**src/rtl/imem_ctrl_if.sv**
```systemverilog
// -----------------------------------------------------------------------------
// imem_ctrl_if
// Bundles the two requester ports (core fetch, program loader) and the RAM
// port of the instruction-memory controller.
//   fetch_*  : read-only core fetch port (byte address, error-qualified reply)
//   ldr_*    : loader/debug port (word address, read or write)
//   mem_*    : single-port synchronous RAM, 1-cycle read latency
// Modports:
//   slave  : the controller view (takes requests, drives the RAM)
//   master : the environment view (requesters plus RAM model)
// -----------------------------------------------------------------------------
interface imem_ctrl_if #(
    parameter int unsigned ADDR_W = 10
);
    logic              fetch_req;
    logic [31:0]       fetch_addr;
    logic              fetch_gnt;
    logic              fetch_rvalid;
    logic [31:0]       fetch_rdata;
    logic              fetch_err;

    logic              ldr_req;
    logic              ldr_we;
    logic [ADDR_W-1:0] ldr_addr;
    logic [31:0]       ldr_wdata;
    logic              ldr_gnt;
    logic              ldr_rvalid;
    logic [31:0]       ldr_rdata;

    logic              mem_en;
    logic              mem_we;
    logic [ADDR_W-1:0] mem_addr;
    logic [31:0]       mem_wdata;
    logic [31:0]       mem_rdata;

    modport slave (
        input  fetch_req, fetch_addr,
        output fetch_gnt, fetch_rvalid, fetch_rdata, fetch_err,
        input  ldr_req, ldr_we, ldr_addr, ldr_wdata,
        output ldr_gnt, ldr_rvalid, ldr_rdata,
        output mem_en, mem_we, mem_addr, mem_wdata,
        input  mem_rdata
    );

    modport master (
        output fetch_req, fetch_addr,
        input  fetch_gnt, fetch_rvalid, fetch_rdata, fetch_err,
        output ldr_req, ldr_we, ldr_addr, ldr_wdata,
        input  ldr_gnt, ldr_rvalid, ldr_rdata,
        input  mem_en, mem_we, mem_addr, mem_wdata,
        output mem_rdata
    );
endinterface

```
**src/rtl/imem_ctrl.sv**
```systemverilog
// -----------------------------------------------------------------------------
// imem_ctrl
// Access controller / arbiter for the single-port instruction RAM behind the
// IFU. Shares the RAM between the core fetch port and the loader port, clears
// the RAM after reset (INIT_CLEAR=1) and answers misaligned or out-of-window
// fetches with an error reply (NOP data) without touching the RAM.
// Ports:
//   clk        : clock, rising edge
//   reset      : synchronous, active-high
//   bus        : imem_ctrl_if.slave (fetch port, loader port, RAM port)
//   init_busy  : high while the post-reset RAM clear runs
// -----------------------------------------------------------------------------
module imem_ctrl #(
    parameter int unsigned ADDR_W        = 10,
    parameter logic [31:0] BASE_ADDR     = 32'h0000_0000,
    parameter int unsigned MAX_LDR_BURST = 4,
    parameter bit          INIT_CLEAR    = 1'b1
) (
    input  logic       clk,
    input  logic       reset,
    imem_ctrl_if.slave bus,
    output logic       init_busy
);
    localparam logic [31:0] NOP       = 32'h0000_0013;
    localparam logic [3:0]  BURST_MAX = 4'(MAX_LDR_BURST);

    typedef enum logic {ST_INIT, ST_RUN} state_t;
    localparam state_t RESET_STATE = INIT_CLEAR ? ST_INIT : ST_RUN;

    state_t            state_q, state_d;
    logic [ADDR_W-1:0] clr_cnt_q, clr_cnt_d;
    logic [3:0]        burst_q, burst_d;
    logic              f_rvalid_q, f_rvalid_d;
    logic              f_err_q, f_err_d;
    logic              l_rvalid_q, l_rvalid_d;
    logic [31:0]       f_rdata_q, f_rdata_d;
    logic [31:0]       l_rdata_q, l_rdata_d;

    logic              run;
    logic              addr_err;
    logic              fetch_ok;
    logic              ldr_gnt;
    logic              fetch_gnt;
    logic              mem_en;
    logic              mem_we;
    logic [ADDR_W-1:0] mem_addr;
    logic [31:0]       mem_wdata;
    logic [31:0]       f_rdata_now;
    logic [31:0]       l_rdata_now;

    always_comb begin
        run = (state_q == ST_RUN);

        // BASE_ADDR is aligned to the window size, so the window test reduces
        // to comparing the bits above the word index.
        addr_err = (bus.fetch_addr[1:0] != 2'b00) ||
                   (bus.fetch_addr[31:ADDR_W+2] != BASE_ADDR[31:ADDR_W+2]);

        // fetch_ok: a fetch that needs the RAM is pending.
        fetch_ok  = run && bus.fetch_req && !addr_err;
        ldr_gnt   = run && bus.ldr_req && !(fetch_ok && (burst_q == BURST_MAX));
        // Error fetches never compete for the RAM, so they are granted at once.
        fetch_gnt = run && bus.fetch_req && (addr_err || !ldr_gnt);

        mem_en    = 1'b0;
        mem_we    = 1'b0;
        mem_addr  = '0;
        mem_wdata = '0;
        if (state_q == ST_INIT) begin
            mem_en   = 1'b1;
            mem_we   = 1'b1;
            mem_addr = clr_cnt_q;
        end else if (ldr_gnt) begin
            mem_en    = 1'b1;
            mem_we    = bus.ldr_we;
            mem_addr  = bus.ldr_addr;
            mem_wdata = bus.ldr_wdata;
        end else if (fetch_gnt && !addr_err) begin
            mem_en   = 1'b1;
            mem_addr = bus.fetch_addr[ADDR_W+1:2];
        end

        // The registered rvalid/err flags from the grant cycle act as the
        // owner flags that steer mem_rdata; each rdata holds when idle.
        f_rdata_now = f_rvalid_q ? (f_err_q ? NOP : bus.mem_rdata) : f_rdata_q;
        l_rdata_now = l_rvalid_q ? bus.mem_rdata : l_rdata_q;

        state_d   = state_q;
        clr_cnt_d = clr_cnt_q;
        if (state_q == ST_INIT) begin
            clr_cnt_d = clr_cnt_q + 1'b1;
            if (&clr_cnt_q) begin
                state_d = ST_RUN;
            end
        end

        // Burst count only means something while a RAM fetch is waiting.
        burst_d = burst_q;
        if (!fetch_ok || fetch_gnt) begin
            burst_d = '0;
        end else if (ldr_gnt && (burst_q != BURST_MAX)) begin
            burst_d = burst_q + 4'd1;
        end

        f_rvalid_d = fetch_gnt;
        f_err_d    = fetch_gnt && addr_err;
        l_rvalid_d = ldr_gnt && !bus.ldr_we;
        f_rdata_d  = f_rdata_now;
        l_rdata_d  = l_rdata_now;
    end

    // Every output is forced low while reset is asserted, including any
    // response that was due in the reset cycle.
    always_comb begin
        bus.fetch_gnt    = !reset && fetch_gnt;
        bus.fetch_rvalid = !reset && f_rvalid_q;
        bus.fetch_err    = !reset && f_rvalid_q && f_err_q;
        bus.fetch_rdata  = reset ? '0 : f_rdata_now;
        bus.ldr_gnt      = !reset && ldr_gnt;
        bus.ldr_rvalid   = !reset && l_rvalid_q;
        bus.ldr_rdata    = reset ? '0 : l_rdata_now;
        bus.mem_en       = !reset && mem_en;
        bus.mem_we       = !reset && mem_we;
        bus.mem_addr     = reset ? '0 : mem_addr;
        bus.mem_wdata    = reset ? '0 : mem_wdata;
        init_busy        = !reset && (state_q == ST_INIT);
    end

    always_ff @(posedge clk) begin
        if (reset) begin
            state_q    <= RESET_STATE;
            clr_cnt_q  <= '0;
            burst_q    <= '0;
            f_rvalid_q <= 1'b0;
            f_err_q    <= 1'b0;
            l_rvalid_q <= 1'b0;
            f_rdata_q  <= '0;
            l_rdata_q  <= '0;
        end else begin
            state_q    <= state_d;
            clr_cnt_q  <= clr_cnt_d;
            burst_q    <= burst_d;
            f_rvalid_q <= f_rvalid_d;
            f_err_q    <= f_err_d;
            l_rvalid_q <= l_rvalid_d;
            f_rdata_q  <= f_rdata_d;
            l_rdata_q  <= l_rdata_d;
        end
    end
endmodule
```
**src/flat_wrapper.sv**
```systemverilog
// flat-port wrapper written by rule: the top's interface ports become plain ports
module imem_ctrl_flat 
#(
    parameter int unsigned ADDR_W        = 10,
    parameter logic [31:0] BASE_ADDR     = 32'h0000_0000,
    parameter int unsigned MAX_LDR_BURST = 4,
    parameter bit          INIT_CLEAR    = 1'b1
)
  (clk, reset, init_busy, bus_fetch_req, bus_fetch_addr, bus_fetch_gnt, bus_fetch_rvalid, bus_fetch_rdata, bus_fetch_err, bus_ldr_req, bus_ldr_we, bus_ldr_addr, bus_ldr_wdata, bus_ldr_gnt, bus_ldr_rvalid, bus_ldr_rdata, bus_mem_en, bus_mem_we, bus_mem_addr, bus_mem_wdata, bus_mem_rdata);
  imem_ctrl_if #(.ADDR_W(ADDR_W)) bus_i ();
  input  logic clk;
  input  logic reset;
  output logic init_busy;
  input wire logic [$bits(bus_i.fetch_req)-1:0] bus_fetch_req;
  input wire logic [$bits(bus_i.fetch_addr)-1:0] bus_fetch_addr;
  output wire logic [$bits(bus_i.fetch_gnt)-1:0] bus_fetch_gnt;
  output wire logic [$bits(bus_i.fetch_rvalid)-1:0] bus_fetch_rvalid;
  output wire logic [$bits(bus_i.fetch_rdata)-1:0] bus_fetch_rdata;
  output wire logic [$bits(bus_i.fetch_err)-1:0] bus_fetch_err;
  input wire logic [$bits(bus_i.ldr_req)-1:0] bus_ldr_req;
  input wire logic [$bits(bus_i.ldr_we)-1:0] bus_ldr_we;
  input wire logic [$bits(bus_i.ldr_addr)-1:0] bus_ldr_addr;
  input wire logic [$bits(bus_i.ldr_wdata)-1:0] bus_ldr_wdata;
  output wire logic [$bits(bus_i.ldr_gnt)-1:0] bus_ldr_gnt;
  output wire logic [$bits(bus_i.ldr_rvalid)-1:0] bus_ldr_rvalid;
  output wire logic [$bits(bus_i.ldr_rdata)-1:0] bus_ldr_rdata;
  output wire logic [$bits(bus_i.mem_en)-1:0] bus_mem_en;
  output wire logic [$bits(bus_i.mem_we)-1:0] bus_mem_we;
  output wire logic [$bits(bus_i.mem_addr)-1:0] bus_mem_addr;
  output wire logic [$bits(bus_i.mem_wdata)-1:0] bus_mem_wdata;
  input wire logic [$bits(bus_i.mem_rdata)-1:0] bus_mem_rdata;
  assign bus_i.fetch_req = bus_fetch_req;
  assign bus_i.fetch_addr = bus_fetch_addr;
  assign bus_fetch_gnt = bus_i.fetch_gnt;
  assign bus_fetch_rvalid = bus_i.fetch_rvalid;
  assign bus_fetch_rdata = bus_i.fetch_rdata;
  assign bus_fetch_err = bus_i.fetch_err;
  assign bus_i.ldr_req = bus_ldr_req;
  assign bus_i.ldr_we = bus_ldr_we;
  assign bus_i.ldr_addr = bus_ldr_addr;
  assign bus_i.ldr_wdata = bus_ldr_wdata;
  assign bus_ldr_gnt = bus_i.ldr_gnt;
  assign bus_ldr_rvalid = bus_i.ldr_rvalid;
  assign bus_ldr_rdata = bus_i.ldr_rdata;
  assign bus_mem_en = bus_i.mem_en;
  assign bus_mem_we = bus_i.mem_we;
  assign bus_mem_addr = bus_i.mem_addr;
  assign bus_mem_wdata = bus_i.mem_wdata;
  assign bus_i.mem_rdata = bus_mem_rdata;
  imem_ctrl #(.ADDR_W(ADDR_W), .BASE_ADDR(BASE_ADDR), .MAX_LDR_BURST(MAX_LDR_BURST), .INIT_CLEAR(INIT_CLEAR)) u_core (.clk(clk), .reset(reset), .bus(bus_i), .init_busy(init_busy));
endmodule
```
**config.mk**
```make
export PLATFORM = asap7
export DESIGN_NAME = imem_ctrl_flat
export DESIGN_NICKNAME = d
export VERILOG_FILES = /design/src/rtl/imem_ctrl_if.sv /design/src/rtl/imem_ctrl.sv /design/src/flat_wrapper.sv
export SDC_FILE = /design/constraint.sdc
export NUM_CORES = 1
export LEC_CHECK = 0
export ABC_AREA = 1
export BUFFER_PORTS_ARGS = -buffer_cell BUFx2_ASAP7_75t_R
export CORE_MARGIN = 1.2
export CORE_UTILIZATION = 25
export CORNER = TC
export DETAILED_ROUTE_END_ITERATION = 8
export GPL_TIMING_DRIVEN = 1
export SLEW_MARGIN = 20
export SYNTH_ARGS = -nofsm -noshare
export SYNTH_HDL_FRONTEND = slang
export SYNTH_SLANG_ARGS = --single-unit
```
**constraint.sdc**
```tcl
# times in ps, capacitances in fF
create_clock -name clk -period 410 [get_ports clk]
set_input_delay 61.5 -clock clk [delete_from_list [all_inputs] [get_ports clk]]
set_output_delay 61.5 -clock clk [all_outputs]
set_load 3 [all_outputs]
```
======== Yosys cells after proc, flatten, opt, wreduce, memory -nomap -nowiden ========
Cells that the tools add are included.
W data, S select, Z words.
cells by class
  $add $sub $neg .......................... 2
  eq/ne operators ......................... 2
  multiplexer cells ....................... 19
  bitwise operators ....................... 1
  reduce and logical (&&, ||, !) cells .... 31
operator list
  cell                     count
  $mux W32                 8
  $mux W10                 4
  $reduce_bool A20 Y1      1
  $logic_and A1 B1 Y1      18
  $add A10 B1 Y10 const B  1
  $reduce_and A10 Y1       1
  $mux W1                  7
  $logic_not A1 Y1         6
  $add A4 B1 Y4 const B    1
  $eq A4 B3 Y1 const B     1
  $ne A4 B3 Y1 const B     1
  $logic_or A1 B1 Y1       3
  $reduce_bool A2 Y1       1
  $reduce_or A2 Y1         1
  $not A1 Y1               1
storage, ports and cells
  register bits ........................... 82
  bits of input ports ..................... 111
  output and inout bits ................... 114
  logic and storage cells ................. 63

======== Logic depth before layout (Yosys ltp) ========
Gate-level depths: netlist of the first run.
  depth in word-level cells ............... 15
  mapped depth ............................ 10
  mapped depth without buffers ............ 9

======== Least setup slack after synthesis of the first run ========
No wires, ideal clock.
  kind .................................... input to output
  start point ............................. in bus_fetch_addr[30]
  end point ............................... out bus_mem_wdata[10]
  data arrival time ....................... 262.0 ps
  path slack .............................. 86.5 ps
  stages .................................. 9
  path through ............................ OR2x2 > NOR2x1 > NAND2x2 > NOR2x2 > AOI21x1 > OAI21x1 > INVx4 > BUFx6f > AND2x2
on the way
  cells in the longest elaborated chain, start to end .. 10
RTL lines
  item                 line                RTL
  from (decl)          flat_wrapper.sv:15  input wire logic [$bits(bus_i.fetch_addr)-1:0] bus_fetch_addr;
  $reduce_bool A20 Y1  imem_ctrl.sv:57     (bus.fetch_addr[31:ADDR_W+2] != BASE_ADDR[31:ADDR_W+2]);
  $logic_or A1 B1 Y1   imem_ctrl.sv:56     addr_err = (bus.fetch_addr[1:0] != 2'b00) ||
  $logic_not A1 Y1     imem_ctrl.sv:60     fetch_ok = run && bus.fetch_req && !addr_err;
  $logic_and A1 B1 Y1  imem_ctrl.sv:60
  $logic_and A1 B1 Y1  imem_ctrl.sv:61     ldr_gnt = run && bus.ldr_req && !(fetch_ok && (burst_q == BURST_MAX));
  $logic_not A1 Y1     imem_ctrl.sv:61
  $logic_and A1 B1 Y1  imem_ctrl.sv:61
  $mux W32             imem_ctrl.sv:73     end else if (ldr_gnt) begin
  $mux W32             imem_ctrl.sv:69     if (state_q == ST_INIT) begin
  $mux W32             imem_ctrl.sv:125    bus.mem_wdata = reset ? '0 : mem_wdata;
  to (decl)            flat_wrapper.sv:30  output wire logic [$bits(bus_i.mem_wdata)-1:0] bus_mem_wdata;
No other way between the ends.

======== Worst setup path after layout of the first run ========
  start point ............................. reg u_core.state_q (netlist: u_core.run)
  end point ............................... out bus_mem_addr[3]
on the way
  cells in the longest elaborated chain, start to end .. 13
  elaborated cells between the ends (all ways) .. 14
  those cells by class .................... 4 x mux; 10 x reduce/logical
RTL lines
  item                    line                              RTL
  from (decl)             imem_ctrl.sv:30                   state_t state_q, state_d;
  from (signal assigned)  imem_ctrl.sv:140                  state_q <= state_d;
  $logic_and A1 B1 Y1     imem_ctrl.sv:60, imem_ctrl.sv:63
  $logic_and A1 B1 Y1     imem_ctrl.sv:60
  $logic_and A1 B1 Y1     imem_ctrl.sv:61
  $logic_not A1 Y1        imem_ctrl.sv:61
  $logic_and A1 B1 Y1     imem_ctrl.sv:61
  $logic_not A1 Y1        imem_ctrl.sv:63                   fetch_gnt = run && bus.fetch_req && (addr_err || !ldr_gnt);
  $logic_or A1 B1 Y1      imem_ctrl.sv:63
  $logic_and A1 B1 Y1     imem_ctrl.sv:63
  $logic_and A1 B1 Y1     imem_ctrl.sv:78                   end else if (fetch_gnt && !addr_err) begin
  $mux W10                imem_ctrl.sv:78
  $mux W10                imem_ctrl.sv:73
  $mux W10 *              imem_ctrl.sv:69
  $mux W10 *              imem_ctrl.sv:124                  bus.mem_addr = reset ? '0 : mem_addr;
  to (decl)               flat_wrapper.sv:29                output wire logic [$bits(bus_i.mem_addr)-1:0] bus_mem_addr;
Mark *: on every way between the ends. The rest lies on a longest branch, timed or not.

==> flow_summary.yaml, run 1 <==
sta:
  maxSlewHeadroom_pct: 58.12
  tightest_slew_ps: 134.0
  fin_crit_ps: 392.6
  clock_skew_ps: 4.989
  max_freq_mhz: 2547
  setup_violations: 0
  period_share_pct: 95.76
  fin_ws_ps: 17.37
  finalSetupTns_ps: 0
  rsz0062_at_grt: "false"
  hold_violations: 0
  slew_violations: 0
pwr:
  pwr-share-seq_pct: 52.9
  p_sw_w: 0.0001075
  power.density_mw_per_mm2: 5459
  internal-power_w: 0.0003396
  sw_frac_of_total_pct: 24.05
  clock_power_share_pct: 39.2
  combPwrFrac_pct: 8.0
  total_leakage_power_nw: 84.12
  ir_drop_mv: 2.582
synthesis:
  syn-num-nets: 597
  yosysUniqueCellTypes: 26
  syn_area_per_cell_sq_um: 0.1263
  syn-cell-area_sq_um: 61.38
  ys_warn_count: 1
  synthCells: 486
  synth_seq_area_share_pct: 38.95
  ys_ff_latch: 82
grt:
  grt_pass1_wl_um: 2444
  grt_remaining_overflow: 0
  grt_max_degree: 34
  grtUsageTotal_pct: 5.852
  grt_pass1_vias: 4713
drt:
  drt_iter0_drc: 92
  m2_length_um: 644
  post_drt_via_cell_ratio: 5.915
  wl_m3_um: 662
  drcViolationCount: 0
  vias: 4856
  drt-total-wl_um: 1600
  m4WireLength_um: 182
  wl_per_cell_um: 1.949
  first_pass_iters: 2
  ant_nets: 0
final_layout:
  final_cells: 821
  area_growth_pct: 33.44
  regArea_sq_um: 23.93
  multi_input_area_sq_um: 32.09
  fillerInstances: 1176
  layout-drive-gt1-share_pct: 53.47
  nNetsFinal: 813
  antenna_cells: 0
cts:
  ctsHoldBuffers: 0
  cts_resized: 0
  clockBufferDepth: 2
  cts_tree: "done"
  cts_setup_buffers: 0
  cts.sinks: 82
  clk_pin_slew_ps: 27
  cts_root_buffer: "BUFx4"
  htree_num_levels: 3
  cts_buffers: 9
  clk_latency_ps: 65
floorplanning:
  core_area_sq_um: 240.2
  die_h_um: 18.07
  die_w_um: 18.07
  start_util_pct: 25.56
  design.portCount: 225
  die_area_sq_um: 326.5
  rows: 57
worst_setup_path:
  arrival_ps: 331
  start_kind: "flop"
  worst-endpoint-required_ps: 349
  crit_type: "reg -> out"
  crit_path_max_fanout: 10
  worstSetupEndpointType: "primary output"
place:
  io_buffer_count: 224
  post-place-ws_ps: 48.87
  dp.cells: 805
  gp_congestion: 0.5015
  dp_hpwl_um: 1266
status:
  outcome: "complete, no violations"
worst_hold_path:
  hold_path.class: "in -> reg"
job:
  maxCapViolations: 0
[power by group through the flow]
stage               registers [W]  clock network [W]   logic, W
floorplan                0.000247                  0  0.0000120
global placement         0.000247                  0  0.0000360
detailed placement       0.000247                  0  0.0000360
CTS                      0.000236           0.000180  0.0000361
global route             0.000236           0.000187  0.0000380
finish                   0.000236           0.000175  0.0000357
[layout make-up]
type	count	share of cell area [%]
multi-input cells	311	39.18
clock inverters	3	0.6230
inverters	61	3.329
repair buffers	237	21.47
clock buffers	13	2.136
well taps	114	4.058
flip-flops and latches	82	29.21
[cells in the final DEF, fill, tap and decap left out, drive strengths merged, types with 14 or more instances in the layout]
cell / count
AND2: 68
NAND2: 55
NOR2: 49
INV: 63
OAI21: 14
OA211: 35
OA21: 14
AO22: 29
DFFHQN: 82
BUF: 250
AOI21: 25
[flip-flops by register name (all words and copies together) (netlist names)]
name,cells
u_core.l_rvalid_q,1
u_core.clr_cnt_q,10
u_core.run,1
u_core.f_rdata_q,32
u_core.burst_q,4
u_core.l_rdata_q,32
u_core.f_err_q,1
u_core.f_rvalid_q,1
[through the flow]
stage | power (W) | hold slack, ps | util [%] | instance area (sq um)
final | 0.0004472 | 5.261 | 34.10 | 81.91
after global routing | 0.0004614 | 1.663 | 34.10 | 81.91
after CTS | 0.0004526 | 2.431 | 34.10 | 81.91
after detailed placement | 0.0002828 | 69.16 | 33.16 | 79.65
after global placement | 0.0002828 | 69.78 | 33.16 | 79.65
after floorplan | 0.0002587 | 58.91 | - | 61.38
[worst max-delay path, stage by stage (launching register included)]
cell      delay (ps)
DFFHQNx1          73
NOR2x1            22
OA21x2            42
NOR3x1            62
AOI21x1           27
AOI21x1           12
BUFx2             25
[cell usage after synthesis]
cell type	instances	area [sq um]
BUFx6f	2	0.2916
NOR2x2	1	0.1458
NOR2x1	48	4.199
AOI211x1	1	0.1750
NAND2x1	54	4.724
AOI21x1	25	2.916
NAND2x2	1	0.1458
NAND3x1	1	0.1604
BUFx12f	1	0.2624
BUFx2	29	2.114
OR3x1	1	0.08748
INVx1	60	2.624
AND4x1	1	0.1021
AND2x4	9	1.312
AO22x1	29	3.805
XOR2x2	2	0.3208
DFFHQNx1	82	23.91
AND3x1	8	0.6998
INVx4	1	0.08748
AO21x1	3	0.2624
OA21x2	14	1.429
OR2x2	1	0.08748
NOR3x1	4	0.6415
OA211x2	35	4.082
OAI21x1	14	1.633
AND2x2	59	5.161
[layer usage]
| metal | GRT usage, % | share of wire [%] |
|---|---|---|
| M2 | 13.10 | 40 |
| M4 | 2.966 | 11 |
| M5 | 2.611 | 6.9 |
| M7 | 0 | 0 |
| M3 | 10.29 | 41 |
| M6 | 0 | 0 |
[cell families (layout without fill, tap and decap cells)]
logic type	count (synthesis)	count (layout)	share of synthesized area [%]
flip-flops	82	82	38.95
AO/OA/AOI/OAI	121	121	23.30
AND/OR/NAND/NOR	188	188	28.46
buffers and inverters	93	314	8.765
XOR/XNOR	2	2	0.5226
[final timing paths]
kind	start	end	slack (ps)	cells past startpoint
setup reg to reg	u_core.run$_SDFF_PP0_	u_core.clr_cnt_q[7]$_SDFFE_PP0N_	126	7
hold reg to reg	u_core.clr_cnt_q[9]$_SDFFE_PP0N_	u_core.run$_SDFF_PP0_	69	2
setup / recovery	u_core.run$_SDFF_PP0_	bus_mem_addr[3]	17	6
hold / removal	bus_ldr_we	u_core.l_rvalid_q$_SDFF_PP0_	5	2
No activity file was read; power rests on OpenSTA's default activity.
==> run 2: changes to the inputs <==
Settings changed: ABC_AREA 1 to unset.
==> run 2 against run 1 <==
Critical endpoint is now bus_mem_we. Combinational power decreased by 13%. Via count fell by 2.8%. Largest cell class unchanged. Clock power is 6% lower. Synthesized cell count decreased by 11%.
==> flow_summary.yaml, run 2 <==
sta:
  period_share_pct: 97.51
  rsz0062_at_grt: "true"
  hold_violations: 0
  fin_ws_ps: 10.19
  fin_crit_ps: 399.8
  maxSlewHeadroom_pct: 67.33
  max_freq_mhz: 2501
  slew_violations: 0
  tightest_slew_ps: 104.5
  hold_slack_ps: 19.70
  clock_skew_ps: 4.238
  setup_violations: 0
status:
  outcome: "complete, no violations"
synthesis:
  ys_top_cells_by_area: "DFFHQNx1 42%, AND2x2 11%, OA211x2 8.0%"
  netlist.area_leader.share_pct: 41.84
  synth_seq_area_share_pct: 41.84
  yosysUniqueCellTypes: 32
  yosys.area_share.xor_xnor_pct: 1.122
  ys_ff_latch: 82
  ys_warn_count: 1
  syn_area_per_cell_sq_um: 0.1317
  syn-num-nets: 545
  synth_fa_ha_area_share_pct: 0
  yosysTopAreaCell: "DFFHQNx1"
  syn-cell-area_sq_um: 57.15
  synth_comb_area_leader: "simple AND/OR/NAND/NOR gates"
  synth-simple-area-share_pct: 26.86
  synthArstFlopShare_pct: 0
  yosysMostFrequentCell: "DFFHQNx1"
  synth_common_cells: "82 x DFFHQNx1, 71 x AND2x2, 42 x INVx1"
  ys_dominant_reg_cell: "DFFHQNx1"
  synthCells: 434
  synth-compound-area-share_pct: 22.14
drt:
  post_drt_via_cell_ratio: 6.105
  ant_nets: 0
  first_pass_iters: 4
  drt-total-wl_um: 1586
  m4WireLength_um: 240
  wl_per_cell_um: 2.052
  drt_iter0_drc: 97
  drcViolationCount: 0
  vias: 4719
  wl_m3_um: 609
  m2_length_um: 664
floorplanning:
  die_h_um: 17.52
  core_area_sq_um: 223.7
  design.portCount: 225
  rows: 55
  die_w_um: 17.52
  start_util_pct: 25.55
  die_area_sq_um: 307.0
final_layout:
  nNetsFinal: 769
  antenna_cells: 0
  area_growth_pct: 37.35
  top_regs: "u_core.f_rdata_q (32), u_core.l_rdata_q (32), u_core.clr_cnt_q (10)"
  final_common_cell: "BUFx2"
  final_cell_mix: "206 x BUFx2, 81 x DFFHQNx1, 71 x AND2x2"
  layout-drive-gt1-share_pct: 60.63
  fillerInstances: 1093
pwr:
  power.density_mw_per_mm2: 5502
  total_leakage_power_nw: 83.96
  ir_drop_mv: 1.719
worst_setup_path:
  path_cells: "BUFx6f -> OR5x1 -> NOR3x1 -> AOI21x1 -> BUFx4f -> AO21x1 -> BUFx2"
  rr_endpoint: "u_core.l_rvalid_q$_SDFF_PP0_"
  arrival_ps: 338
  slowest_delay_ps: 73
  crit_type: "reg -> out"
  endpoint: "bus_mem_we"
  worst-endpoint-required_ps: 349
  slowest_stage: "DFFHQNx1"
  rrSetupSlack_ps: 154
  worstSetupEndpointType: "primary output"
  start_kind: "flop"
  crit-reg2reg-launch: "u_core.run$_SDFF_PP0_"
  ff2ff_path_depth: 7
  crit_path_max_fanout: 17
  setup.worst_path.start: "u_core.run$_SDFF_PP0_"
grt:
  grt_pass1_wl_um: 2350
  globalRoutem3Util_pct: 9.605
  gr-usage-m2_pct: 13.66
  grt_remaining_overflow: 0
  m4_usage_pct: 4.451
  grt_max_degree: 45
  grt_pass1_vias: 4524
  grtUsageTotal_pct: 6.079
  grt-busiest-layer: "M2"
cts:
  clk_latency_ps: 65
  clk_pin_slew_ps: 27
  cts_buffers: 9
  cts.sinks: 82
  clockBufferDepth: 2
  cts_tree: "done"
  cts_root_buffer: "BUFx4"
  htree_num_levels: 3
place:
  post-place-ws_ps: 43.13
  dp_hpwl_um: 1188
  io_buffer_count: 224
  gp_congestion: 0.5549
job:
  maxCapViolations: 0
worst_hold_path:
  hold_path.class: "in -> reg"
  hold_depth: 3
==> run 2: report_power, final <==
part / switching [W] / internal [W] / leakage (nW)
Clock: 0.0000863 / 0.0000779 / 2.36
Sequential: 0.00000110 / 0.000236 / 18.0
Combinational: 0.0000133 / 0.0000176 / 63.6
Total: 0.000101 / 0.000331 / 84.0
==> run 2: cell type report <==
cell class              count  area [sq um]  share of cell area (%)
clock buffers              13         1.662                   2.117
clock inverters             3        0.2187                  0.2786
inverters                  43         1.925                   2.452
multi-input cells         277         28.80                   36.68
flip-flops and latches     82         23.93                   30.48
well taps                 110         3.208                   4.086
repair buffers            245         18.76                   23.90
==> run 2: repair_timing <==
action,4_1_cts,5_1_grt
endpoints found under the hold margin,0,0
setup endpoints to repair,43,42
gates cloned,0,3
resized for setup,1,26
setup buffers,2,6
hold buffers,0,0
pin swaps,1,4
==> run 2: worst min path at each step <==
stage | from | endpoint
3_5_place_dp | u_core.l_rdata_q[1]$_DFF_P_ | u_core.l_rdata_q[1]$_DFF_P_
3_3_place_gp | u_core.l_rdata_q[1]$_DFF_P_ | u_core.l_rdata_q[1]$_DFF_P_
2_1_floorplan | u_core.burst_q[2]$_SDFFE_PP0P_ | u_core.burst_q[2]$_SDFFE_PP0P_
4_1_cts | bus_ldr_we | u_core.l_rvalid_q$_SDFF_PP0_
6_report | bus_ldr_we | u_core.l_rvalid_q$_SDFF_PP0_
5_1_grt | bus_ldr_we | u_core.l_rvalid_q$_SDFF_PP0_
==> run 2: stage by stage <==
step	util, %	instance area (sq um)	total power, W	cells	TNS, ps
detailed placement	33.54	75.04	0.0002780	746	0
global route	35.09	78.50	0.0004443	773	-43.65
finish	35.09	78.50	0.0004319	773	0
CTS	34.51	77.22	0.0004358	764	0
global placement	33.54	75.04	0.0002779	746	0
floorplan	-	57.15	0.0002566	434	0
==> run 2: worst max-delay path, delay by kind of cell (launching register included) <==
family	cells	cell delay [ps]
buffers and inverters	3	85
AOI/OAI and AO/OA	2	46
and+or+nand+nor	2	66
DFF	1	73
==> run 2: kinds of logic after synthesis <==
logic type                count (synthesis)
xor gates and xnor gates                  4
DFF                                      82
and+or+nand+nor                         170
AOI/OAI and AO/OA                       102
buffers and inverters                    76
==> run 2: layer usage <==
layer	vias up	share of wire [%]
M2	2392	42
M4	72	15
M5	0	4.5
M3	330	38
M6	0	0
M7	-	0
M1	1925	-
==> run 3: changes to the inputs <==
Settings changed: BUFFER_PORTS_ARGS -buffer_cell BUFx2_ASAP7_75t_R to -buffer_cell BUFx4_ASAP7_75t_R.
Clock period 410 ps to 480 ps, I/O delays scaled along.
==> run 3 against run 2 <==
Die area stayed put. Critical path depth fell by 1. Design area up 5.3%. Combinational power up 14%. Worst setup slack better by 35 ps. Sequential cell count stayed put. Sequential share of layout area shrank 1.5 points. Non-clock buffer count shrank 16. Sequential power down 15%. Register-to-register slack improved by 52 ps. Critical path type unchanged.
==> flow_summary.yaml, run 3 (synthesis results as in run 2) <==
status:
  outcome: "complete, no violations"
cts:
  cts.sinks: 82
  clk_pin_slew_ps: 24
  ctsHoldBuffers: 0
  clk_latency_ps: 65
  cts_tree: "done"
  htree_num_levels: 3
  cts_setup_buffers: 0
  clockBufferDepth: 2
  cts_buffers: 9
  cts_root_buffer: "BUFx4"
  cts_resized: 0
drt:
  first_pass_iters: 4
  wl_per_cell_um: 2.142
  post_drt_via_cell_ratio: 6.258
  drt-total-wl_um: 1617
  drcViolationCount: 0
  vias: 4725
  drt_iter0_drc: 83
  ant_nets: 0
floorplanning:
  die_h_um: 17.52
  design.portCount: 225
  start_util_pct: 25.55
  die_area_sq_um: 307.0
  rows: 55
  core_area_sq_um: 223.7
  die_w_um: 17.52
sta:
  clock_skew_ps: 4.736
  setup_violations: 0
  tightest_slew_ps: 124.1
  rsz0062_at_grt: "false"
  period_share_pct: 90.57
  fin_ws_ps: 45.27
  hold_violations: 0
  fin_crit_ps: 434.7
  max_freq_mhz: 2300
  slew_violations: 0
  maxSlewHeadroom_pct: 61.21
  finalSetupTns_ps: 0
worst_setup_path:
  rrSetupSlack_ps: 207
  cpLargestDelayFamily: "compound AO/OA/AOI/OAI gates"
  path_cells: "INVx2 -> NAND2x2 -> OA21x2 -> AOI21x1 -> AND2x2 -> BUFx4"
  worst-endpoint-required_ps: 408
  worstSetupEndpointType: "primary output"
  slowest_delay_ps: 68
  endpoint: "bus_mem_wdata[5]"
  crit_path_max_fanout: 18
  cp.buffers_inverters: 2
  ff2ff_path_depth: 5
  setup.worst_path.start: "u_core.run$_SDFF_PP0_"
  worst-path-stages: 6
  crit-reg2reg-launch: "u_core.run$_SDFF_PP0_"
  arrival_ps: 363
  start_kind: "flop"
  crit_type: "reg -> out"
  slowest_stage: "DFFHQNx1"
  rr_endpoint: "u_core.l_rvalid_q$_SDFF_PP0_"
final_layout:
  nNetsFinal: 753
  area_growth_pct: 44.59
  antenna_cells: 0
  final_cell_mix: "233 x BUFx4, 81 x DFFHQNx1, 71 x AND2x2"
  layout-drive-gt1-share_pct: 59.38
  top_regs: "u_core.f_rdata_q (32), u_core.l_rdata_q (32), u_core.clr_cnt_q (10)"
  final_common_cell: "BUFx4"
grt:
  grtUsageTotal_pct: 6.335
  grt_max_degree: 74
  grt_pass1_wl_um: 2458
  grt_remaining_overflow: 0
  grt_pass1_vias: 4749
worst_hold_path:
  hold_path.class: "in -> reg"
place:
  dp_hpwl_um: 1251
  post-place-ws_ps: 47.71
  io_buffer_count: 224
  gp_congestion: 0.5598
pwr:
  ir_drop_mv: 1.001
  power.density_mw_per_mm2: 4254
  total_leakage_power_nw: 94.70
job:
  maxCapViolations: 0
## run 3: cell types whose count changed in the layout (fill, tap and decap cells not counted)
cell / previous run / this run
AOI21x1: 11 / 12
BUFx3: 35 / 3
BUFx6f: 3 / 2
INVx3: 4 / 2
BUFx2: 206 / 0
BUFx4: 9 / 233
INVx2: 1 / 2
NAND2x2: 3 / 2
BUFx10: 1 / 0
BUFx24: 1 / 0
## run 3: final cells by class
class	instances	area (sq um)
Clock buffer	12	1.268
Clock inverter	2	0.1458
Fill cell	1018	141.1
Inverter	43	1.910
Multi-Input combinational cell	277	28.77
Sequential cell	82	23.93
Tap cell	110	3.208
Timing Repair Buffer	229	23.42
## run 3: how the worst min path moves through the flow
| stage | start | endpoint | slack, ps | depth (start not counted) |
|---|---|---|---|---|
| finish | bus_ldr_we | u_core.l_rvalid_q$_SDFF_PP0_ | 33 | 3 |
| global route | bus_ldr_we | u_core.l_rvalid_q$_SDFF_PP0_ | 28 | 3 |
| CTS | bus_ldr_we | u_core.l_rvalid_q$_SDFF_PP0_ | 31 | 3 |
| detailed placement | u_core.l_rdata_q[1]$_DFF_P_ | u_core.l_rdata_q[1]$_DFF_P_ | 67 | 2 |
| global placement | u_core.l_rdata_q[1]$_DFF_P_ | u_core.l_rdata_q[1]$_DFF_P_ | 66 | 2 |
| floorplan | u_core.burst_q[2]$_SDFFE_PP0P_ | u_core.burst_q[2]$_SDFFE_PP0P_ | 67 | 2 |
## run 3: layer usage
metal	GRT usage, %	routed length (um)	up-vias
M3	11.41	675	351
M2	12.55	607	2391
M5	1.830	59	0
M6	0	0	0
M7	0	0	-
M4	5.577	275	91
M1	-	-	1892
## run 3: report_power, final
| part | switching [W] | internal, W | total [W] |
|---|---|---|---|
| Combinational | 0.0000112 | 0.0000240 | 0.0000353 |
| Sequential | 0.000000951 | 0.000201 | 0.000202 |
| Clock | 0.0000671 | 0.0000468 | 0.000114 |
## run 3: tightest hold or removal path, cell delays in order
cell	delay, ps
BUFx4	20
INVx1	6
AND2x2	18
## run 3: stage by stage
stage	cell area, sq um	instances	util [%]	hold slack [ps]	power (W)
floorplan	57.15	434	-	67.22	0.0002192
global route	82.64	755	36.94	28.05	0.0003626
CTS	82.64	755	36.94	31.22	0.0003556
detailed placement	81.11	740	36.25	66.86	0.0002466
finish	82.64	755	36.94	32.87	0.0003515
global placement	81.11	740	36.25	66.27	0.0002463
